**src/rtl/hdb3_pattern_source.sv**
```systemverilog
// Serial test-pattern source for the HDB3 encoder: PAT_LEN-bit frames sent LSB-first under valid/ready.
// Define SRC_PRBS_EN to build the PRBS-15 (x^15+x^14+1) alternative source selected by mode.
module hdb3_pattern_source #(
    parameter int                 PAT_LEN = 33,
    parameter logic [PAT_LEN-1:0] PATTERN = 33'b1_0001_1100_0000_0011_0000_1100_0010_0001,
    parameter int                 CNT_W   = 16
) (
    input  logic             clk,
    input  logic             rst_n,
    input  logic             en,
    input  logic             loop,
    input  logic             mode,
    input  logic             ready,
    output logic             data_out,
    output logic             valid,
    output logic             sof,
    output logic             done,
    output logic [CNT_W-1:0] frame_cnt
);

    localparam int               IDX_W = (PAT_LEN > 1) ? $clog2(PAT_LEN) : 1;
    localparam logic [IDX_W-1:0] LAST  = IDX_W'(PAT_LEN - 1);

    typedef enum logic [1:0] {IDLE, RUN, DONE} state_t;

    state_t           state, state_nxt;
    logic [IDX_W-1:0] idx, idx_nxt, idx_inc;
    logic             data_nxt, valid_nxt, sof_nxt, done_nxt;
    logic [CNT_W-1:0] cnt_nxt;
    logic             xfer, last, bit_inc;

`ifdef SRC_PRBS_EN
    logic [14:0] lfsr, lfsr_nxt;
    logic        prbs, prbs_nxt;
`else
    logic unused_mode;
    assign unused_mode = mode;
`endif

    assign xfer    = valid && ready;
    assign last    = (idx == LAST);
    assign idx_inc = last ? '0 : idx + 1'b1;

    // Bit that follows the one currently on data_out, whichever source is active.
    always_comb begin
        bit_inc = PATTERN[idx_inc];
`ifdef SRC_PRBS_EN
        if (prbs) bit_inc = lfsr[13];
`endif
    end

    always_comb begin
        state_nxt = state;
        idx_nxt   = idx;
        data_nxt  = data_out;
        valid_nxt = valid;
        sof_nxt   = sof;
        done_nxt  = done;
        cnt_nxt   = frame_cnt;
`ifdef SRC_PRBS_EN
        lfsr_nxt  = lfsr;
        prbs_nxt  = prbs;
`endif
        case (state)
            IDLE: begin
                valid_nxt = 1'b0;
                sof_nxt   = 1'b0;
                done_nxt  = 1'b0;
                if (en) begin
                    state_nxt = RUN;
                    idx_nxt   = '0;
                    valid_nxt = 1'b1;
                    sof_nxt   = 1'b1;
                    data_nxt  = PATTERN[0];
`ifdef SRC_PRBS_EN
                    prbs_nxt  = mode;
                    if (mode) begin
                        lfsr_nxt = 15'h7FFF;
                        data_nxt = 1'b1;
                    end
`endif
                end
            end
            RUN: begin
`ifdef SRC_PRBS_EN
                // A bit taken on the abort edge is still consumed from the sequence.
                if (xfer) lfsr_nxt = {lfsr[13:0], lfsr[14] ^ lfsr[13]};
`endif
                if (!en) begin
                    state_nxt = IDLE;
                    valid_nxt = 1'b0;
                    sof_nxt   = 1'b0;
                    idx_nxt   = '0;
                end else if (xfer) begin
                    idx_nxt  = idx_inc;
                    data_nxt = bit_inc;
                    sof_nxt  = last;
                    if (last) begin
                        cnt_nxt = frame_cnt + 1'b1;
                        if (!loop) begin
                            state_nxt = DONE;
                            valid_nxt = 1'b0;
                            sof_nxt   = 1'b0;
                            done_nxt  = 1'b1;
                        end
                    end
                end
            end
            DONE: begin
                valid_nxt = 1'b0;
                sof_nxt   = 1'b0;
                done_nxt  = 1'b1;
                if (!en) begin
                    state_nxt = IDLE;
                    done_nxt  = 1'b0;
                end
            end
            default: begin
                state_nxt = IDLE;
                valid_nxt = 1'b0;
                sof_nxt   = 1'b0;
                done_nxt  = 1'b0;
                idx_nxt   = '0;
            end
        endcase
    end

    always_ff @(posedge clk or negedge rst_n) begin
        if (!rst_n) begin
            state     <= IDLE;
            idx       <= '0;
            data_out  <= 1'b0;
            valid     <= 1'b0;
            sof       <= 1'b0;
            done      <= 1'b0;
            frame_cnt <= '0;
`ifdef SRC_PRBS_EN
            lfsr      <= 15'h7FFF;
            prbs      <= 1'b0;
`endif
        end else begin
            state     <= state_nxt;
            idx       <= idx_nxt;
            data_out  <= data_nxt;
            valid     <= valid_nxt;
            sof       <= sof_nxt;
            done      <= done_nxt;
            frame_cnt <= cnt_nxt;
`ifdef SRC_PRBS_EN
            lfsr      <= lfsr_nxt;
            prbs      <= prbs_nxt;
`endif
        end
    end

endmodule

```
**config.mk**
```make
export PLATFORM = ihp-sg13g2
export DESIGN_NAME = hdb3_pattern_source
export DESIGN_NICKNAME = d
export VERILOG_FILES = /design/src/rtl/hdb3_pattern_source.sv
export SDC_FILE = /design/constraint.sdc
export NUM_CORES = 1
export LEC_CHECK = 0
export BUFFER_PORTS_ARGS = -buffer_cell sg13g2_buf_2
export CELL_PAD_IN_SITES_DETAIL_PLACEMENT = 0
export CELL_PAD_IN_SITES_GLOBAL_PLACEMENT = 1
export CORE_MARGIN = 20
export CORE_UTILIZATION = 48
export DETAILED_ROUTE_END_ITERATION = 12
export PLACE_DENSITY_LB_ADDON = 0.1
export SKIP_CTS_REPAIR_TIMING = 1
export SLEW_MARGIN = 10
export SYNTH_ARGS = -nofsm -noshare
export SYNTH_HDL_FRONTEND = slang
export SYNTH_SLANG_ARGS = --single-unit
```
**constraint.sdc**
```tcl
create_clock -name clk -period 3 [get_ports clk]
set_input_delay 0.45 -clock clk [delete_from_list [all_inputs] [get_ports clk]]
set_output_delay 0.45 -clock clk [all_outputs]
set_load 0.02 [all_outputs]
```
== Yosys cells after proc, flatten, opt, wreduce, memory -nomap -nowiden ==
Memory sizes are Yosys's and may differ from the RTL's.
Index checks and enable logic that the tools add are counted.
Operators by class
  add/sub/neg operators: 2
  magnitude comparators: 1
  equal/unequal tests: 12
  mux-type cells: 33
  bitwise logic cells: 1
  reduce and logical (&&, ||, !) cells: 9
Operators by type and width (count)
  2-to-1 mux 6 bit: 4
  case mux 6 bit (3 select lines): 1
  2-to-1 mux 1 bit: 17
  adder 16 x 1 -> 16 bit (second input constant): 1
  2-to-1 mux 2 bit: 6
  inequality test 2 bit (second input constant): 6
  AND reduction 4 bit: 3
  inequality test 3 bit (second input constant): 3
  case mux 1 bit (2 select lines): 4
  less-than comparator 6 x 7 -> 1 bit (second input constant): 1
  adder 6 x 1 -> 6 bit (second input constant): 1
  equality test 6 bit (second input constant): 1
  case mux 2 bit (3 select lines): 1
  AND reduction 3 bit: 2
  AND reduction 5 bit: 1
  equality test 2 x 1 -> 1 bit (second input constant): 1
  equality test 2 bit (second input constant): 1
  zero test 2 bit: 1
  nonzero test 2 bit: 1
  logical AND 1 bit: 1
  NOT 1 bit: 1
Storage, ports and cells
  bits in registers: 28
  bits in read-only memories: 64
  bits of input ports: 6
  logic and storage cells: 66
  memories: 1
Memory list
  (no name shown): words 64, bits a word 1, read ports 1, clocked after memory_dff 0, write ports 0, line 46  | bit_inc = PATTERN[idx_inc];

== Logic depth before layout (Yosys ltp) ==
Gate-level depths: netlist of the first run.
  word-level depth: 7
  mapped depth: 7
  gate-level depth less buffers: 5

== Least setup slack after synthesis of the first run ==
OpenSTA, ideal clock, no wires.
  path type: input to register
  start point: input port en
  end point: register frame_cnt[12]
  setup time: 0.125 ns
  arrival time: 1.308 ns
  path slack: 1.568 ns
  stages on the path: 5
  cells stage by stage: nor2b_1 -> nand4_1 -> nor3_2 -> nand4_1 -> xnor2_1
Between the ends
  word-level cells in the longest chain between the ends: 1
Ends and longest elaborated chain
  start, declared: line 10  | input logic en,
  AND reduction 4 bit (no line)
  end signal, assigned: line 148  | frame_cnt <= cnt_nxt;
  end, declared: line 18  | output logic [CNT_W-1:0] frame_cnt
Every way passes these cells.
A chain may end at the register's enable or synchronous reset.

== Worst setup path after layout of the first run ==
Ends and elaborated chain as after synthesis.

==> out/results.txt, run 1 <==
Outcome = complete, no violations
Max-slew violations = 0
Compound-cell area share of the yosys netlist = 0.0755
Post-synthesis simple-gate area fraction = 0.243
Area grow syn2layout = 10.6%
Syn avg cell area = 17.7 um2
Die width = 114 um
Final hold slack = 0.280 ns
Setup WS pre-CTS = 1.30 ns
Gpl congestion = 0.485
Gr usage total = 0.0504
# IOs = 26
Yosys warnings = 1
DPL Wire Length = 3380 um
Final WS setup = 1.47 ns
Root Driver = buf_4
Reg2Reg Depth = 6
Clock latency on the worst-skew pair = 0.20 ns
Critical path endpoint category = flip-flop
Footprint of the multi-input gates = 1140 um2
H-tree levels = 2
Slew @ Worst Pin = 0.308 ns
N_diodes = 0
Row count = 18
CP startpoint = en
Peak supply drop = 1.79 mV
Die span in y = 114 um
Antenna Nets Post-Route = 0
Final WL = 4360 um
CTS Buf Count = 5
Layout cell share with drive strength beyond 1 = 0.179
Via count = 1110
CP max FO = 7
Static Leak = 0.146 uW
XOR/XNOR Fraction of Synth Area = 0.111
Max clock buf depth = 2
GR Overflow Total = 0
First-pass iteration count of the detailed router = 4
Cell Chain, Critical Path = buf_2 > nor2b_1 > nand4_1 > nor3_2 > buf_1 > nand4_1 > xnor2_1
Slowest-stage cell, CP = nor2b_1
Yosys cell types = 28
Commonest cells after routing, fill and taps aside = 28 x dfrbpq_1, 24 x buf_2, 18 x xnor2_1
Total power = 671 uW
Post-placement cell area = 2830 um2
Tmin final = 1.53 ns
Initial antenna violation count = 0
Clk sink count = 28
Max Fclk = 0.654 GHz
Critical path arrival = 1.61 ns
Reg2reg end = frame_cnt[12]
Combinational family with the most area after synthesis = simple AND/OR/NAND/NOR gates
Worst-path clk slew = 0.05 ns
Sequential area share after synthesis = 0.524
Vias in the first global route = 1188
First-pass GRT wire length = 7230 um
# port buffers = 24
Synth Register Bits = 28
Worst min-delay path class = flip-flop to flip-flop
Largest net degree at the start of global routing = 9
Top cell by count, worst path = nand4_1
RSZ-0062 raised after global routing = no
Max Cap Viol = 0
Mapped Cells = 148
Req. time, crit path = 3.08 ns
Commonest non-fill, non-tap cell in the layout = dfrbpq_1
Crit-path max cell delay = 0.22 ns
CTS tree = done
Die area = 13000 um2
Critical path launch point type = input port
Core Box Area = 5000 um2
Flop-to-flop setup slack = 1.49 ns
Initial Util = 0.524
WS Path Type = input port to flip-flop
PwrDens = 231 nW/um2
Reg2reg start = idx[0]
Final hold vios = 0
Via-to-Cell Ratio = 6.20
Final Cycle Share = 0.510
Iteration-0 DRC Markers = 86
Num tapcells = 0
Setup crit end = frame_cnt[12]
Finished layout cell area = 2900 um2
Worst Skew = 0.00652 ns
Mux contribution to synthesized area = 0.00693
Sequential Area = 1370 um2
Setup Viol. Count Final = 0
Ys flop type = dfrbpq_1
Normalized max-slew margin = 0.877
Max-fanout violation count = 0
DRC errors left = 0
Routed wire per std cell = 24.4 um
Post-Synthesis Cell Area = 2620 um2
Final Net Count = 187
Mapped Nets = 154
Final setup TNS = 0 ns
Filler instances = 266
==> metrics by stage <==
step           instances   util
6_report             179  0.580
5_1_grt              179  0.580
4_1_cts              179  0.580
3_5_place_dp         174  0.565
3_3_place_gp         174  0.565
2_1_floorplan        148      -
==> kinds of logic (layout without fill, tap and decap cells) <==
family,after synthesis,count (layout)
AND/OR/NAND/NOR,66,66
flip-flops,28,28
AO/OA/AOI/OAI,21,21
XOR/XNOR,20,20
buffers and inverters,12,43
multiplexers,1,1
==> Yosys cell counts (3+ instances only) <==
cell type	count	area, um2
nand3b_1	6	76.2
nor2_1	5	36.3
nand2b_1	3	27.2
nand3_1	11	99.8
nor3_1	4	36.3
nor2b_1	5	45.4
inv_1	5	27.2
o21ai_1	8	72.6
buf_1	3	21.8
and2_1	5	45.4
nand2_1	14	102
nand4_1	6	65.3
xnor2_1	18	261
dfrbpq_1	28	1370
a21oi_1	11	99.8
==> layout make-up <==
type	instances	share of cell area
timing repair buffer	33	0.0977
clock buffer	5	0.0250
sequential	28	0.473
multi-input combinational	108	0.394
inverter	5	0.00939
==> worst max-delay path, delay by kind of cell <==
kind | cells | cell delay (ns)
xor+xnor | 1 | 0.11
buf+inv | 2 | 0.27
simple gates | 4 | 0.78
==> registers in the layout, indices dropped and copies added, names as in the netlist <==
signal / count
frame_cnt: 16
idx: 6
state: 2
data_out: 1
done: 1
sof: 1
valid: 1
==> power by group <==
part / internal [uW] / switching, uW
clock: 61.7 / 76.1
combinational: 9.90 / 17.3
sequential: 503 / 2.05
==> worst min path at each step <==
stage | start | endpoint | cells after the start
after floorplan | idx[2] | idx[2] | 2
after global placement | frame_cnt[15] | frame_cnt[15] | 1
after detailed placement | frame_cnt[15] | frame_cnt[15] | 1
after CTS | frame_cnt[15] | frame_cnt[15] | 1
after global routing | frame_cnt[15] | frame_cnt[15] | 1
final | frame_cnt[15] | frame_cnt[15] | 1
==> layer usage <==
metal,track usage,up-vias,routed length (um)
Metal5,0,-,0
Metal4,0,0,18
Metal3,0.0792,5,1960
Metal2,0.128,513,2380
Metal1,-,592,-
No activity file was read; power rests on OpenSTA's default activity.
==> inputs of run 2 (changes only) <==
--- a/config.mk
+++ b/config.mk
@@ -9,7 +9,7 @@
 export CELL_PAD_IN_SITES_DETAIL_PLACEMENT = 0
 export CELL_PAD_IN_SITES_GLOBAL_PLACEMENT = 1
 export CORE_MARGIN = 20
-export CORE_UTILIZATION = 48
+export CORE_UTILIZATION = 40
 export DETAILED_ROUTE_END_ITERATION = 12
 export PLACE_DENSITY_LB_ADDON = 0.1
 export SKIP_CTS_REPAIR_TIMING = 1
==> constraint.sdc (replaced) <==
create_clock -name clk -period 1.4 [get_ports clk]
set_input_delay 0.21 -clock clk [delete_from_list [all_inputs] [get_ports clk]]
set_output_delay 0.21 -clock clk [all_outputs]
set_load 0.02 [all_outputs]
==> run 2 against run 1 <==
Against the previous run:
- via count increased by 4.2%
- critical path type is now flip-flop to flip-flop
- worst hold slack got worse by 0.10 ns
- non-clock buffer count increased by 5
- clock power increased by 120%
- worst setup slack got worse by 1.3 ns
- largest cell class unchanged
- power increased by 120%
- utilization decreased by 9.9 points
- critical endpoint is now frame_cnt[7]
==> out/results.txt, run 2 (synthesized netlist as in run 1, its figures left out) <==
First-pass iteration count of the detailed router = 4 (unchanged)
Top cell by count, worst path = nand3_1
Reg2Reg Depth = 6 (unchanged)
Max Cap Viol = 0 (unchanged)
Reg2reg end = frame_cnt[7]
Largest net degree at the start of global routing = 9 (unchanged)
Total power = 1450 uW (+120%)
CTS tree = done
GR Overflow Total = 0 (unchanged)
Dpl cells = 179 (+2.9%)
Flop-to-flop setup slack = 0.13 ns (-1.36 ns)
Clock latency on the worst-skew pair = 0.20 ns (about the same)
CP max FO = 7 (unchanged)
Critical path launch point type = flip-flop
Critical path arrival = 1.36 ns (-0.25 ns)
# IOs = 26 (unchanged)
Worst min-delay path class = input port to flip-flop
# port buffers = 24 (unchanged)
Final WS setup = 0.127 ns (-1.34 ns)
Static Leak = 0.210 uW (+44%)
Final setup TNS = 0 ns (unchanged)
DPL Wire Length = 3570 um (+5.7%)
Fin cells = 184 (+2.8%)
Reg2reg start = idx[3]
Vias in the first global route = 1197 (+0.76%)
Final WL = 4590 um (+5.2%)
Min-delay src = en
Top reg by flops = frame_cnt
Crit-path max cell delay = 0.25 ns (+0.03 ns)
Die width = 121 um (+6.2%)
Max clock buf depth = 2 (unchanged)
Final Net Count = 192 (+2.7%)
First-pass GRT wire length = 7350 um (+1.7%)
Antenna Nets Post-Route = 0 (unchanged)
Req. time, crit path = 1.48 ns (-1.60 ns)
Cell Chain, Critical Path = nor4_2 > nand3_1 > nor3_2 > buf_1 > nand3_1 > xnor2_1
Tmin final = 1.27 ns
Via count = 1157 (+4.2%)
Gpl congestion = 0.480 (-1.2%)
Num tapcells = 0 (unchanged)
Top Registers = frame_cnt x16, idx x6, state x2
Die area = 14600 um2 (+13%)
Row count = 20 (+2)
Max Fclk = 0.786 GHz
RSZ-0062 raised after global routing = no
CTS Buf Count = 5 (unchanged)
WS Path Type = flip-flop to flip-flop
Final hold vios = 0 (unchanged)
Gr usage total = 0.0455 (-0.00481)
Setup WS pre-CTS = 0.110 ns (-1.19 ns)
Critical path endpoint category = flip-flop
Max-fanout violation count = 0 (unchanged)
Layout cell share with drive strength beyond 1 = 0.174 (-0.00486)
Final Cycle Share = 0.909
N_diodes = 0 (unchanged)
Area grow syn2layout = 12.0%
Clk sink count = 28 (unchanged)
Outcome = complete, no violations
Via-to-Cell Ratio = 6.29 (+1.4%)
Slew @ Worst Pin = 0.228 ns (-0.0803 ns)
Endpoint, Worst Hold = state[1]
Max-slew violations = 0 (unchanged)
Initial Util = 0.430 (-0.0946)
H-tree levels = 2 (unchanged)
Core Util, Final = 0.481 (-0.0986)
Peak supply drop = 5.40 mV (+200%)
PwrDens = 494 nW/um2 (+110%)
Initial antenna violation count = 0 (unchanged)
Commonest non-fill, non-tap cell in the layout = dfrbpq_1
WHS Path Cells = 2 (+1)
DRC errors left = 0 (unchanged)
Worst-path clk slew = 0.05 ns (about the same)
Worst Skew = 0.00571 ns (-0.000811 ns)
Iteration-0 DRC Markers = 122 (+42%)
Normalized max-slew margin = 0.909 (+0.0320)
Commonest cells after routing, fill and taps aside = 28 x dfrbpq_1, 24 x buf_2, 18 x xnor2_1
Core Box Area = 6100 um2 (+22%)
Slowest-stage cell, CP = dfrbpq_1
Die span in y = 121 um (+6.2%)
Routed wire per std cell = 24.9 um (+2.4%)
Setup Viol. Count Final = 0 (unchanged)
Number of flip-flops in the largest register = 16 (unchanged)
Root Driver = buf_4
[run 2: cell count changes in the layout (fill, tap and decap cells not counted)]
| cell | previous run | this run |
|---|---|---|
| buf_1 | 9 | 14 |
[run 2: how the worst max path moves through the flow]
stage | cells past startpoint | startpoint | endpoint | slack [ns]
after CTS | 6 | idx[3] | frame_cnt[7] | 0.12
after global placement | 7 | en | frame_cnt[9] | 0.14
after detailed placement | 7 | en | frame_cnt[7] | 0.11
after global routing | 6 | idx[0] | frame_cnt[7] | 0.01
after floorplan | 7 | idx[1] | frame_cnt[12] | 0.20
final | 6 | idx[3] | frame_cnt[7] | 0.13
[run 2: layout make-up]
cell class | instances | area, um2
multi-input combinational | 108 | 1140
clock buffer | 5 | 72.6
timing repair buffer | 38 | 319
inverter | 5 | 27.2
fill | 369 | 3160
sequential | 28 | 1370
[run 2: per-layer routing]
layer	wire, um	vias up	GRT usage	share of wire
Metal3	2130	14	0.0758	0.46
Metal5	0	-	0	0
Metal4	26	0	0	0.0057
Metal2	2440	535	0.110	0.53
Metal1	-	608	-	-
[run 2: critical path: cells and delay by family, from the launching register on]
| family | cells | cell delay (ns) |
|---|---|---|
| simple gates | 4 | 0.63 |
| buf+inv | 1 | 0.17 |
| flops | 1 | 0.25 |
| xor+xnor | 1 | 0.10 |
[run 2: power by group]
group / total [uW] / switching (uW) / internal, uW
Combinational: 60.2 / 37.8 / 22.4
Sequential: 1080 / 5.22 / 1080
Clock: 305 / 172 / 133
[run 2: stage by stage]
| stage | cell area (um2) | hold WS, ns |
|---|---|---|
| finish | 2930 | 0.180 |
| detailed placement | 2860 | 0.275 |
| global route | 2930 | 0.166 |
| floorplan | 2620 | 0.299 |
| CTS | 2930 | 0.176 |
| global placement | 2860 | 0.272 |
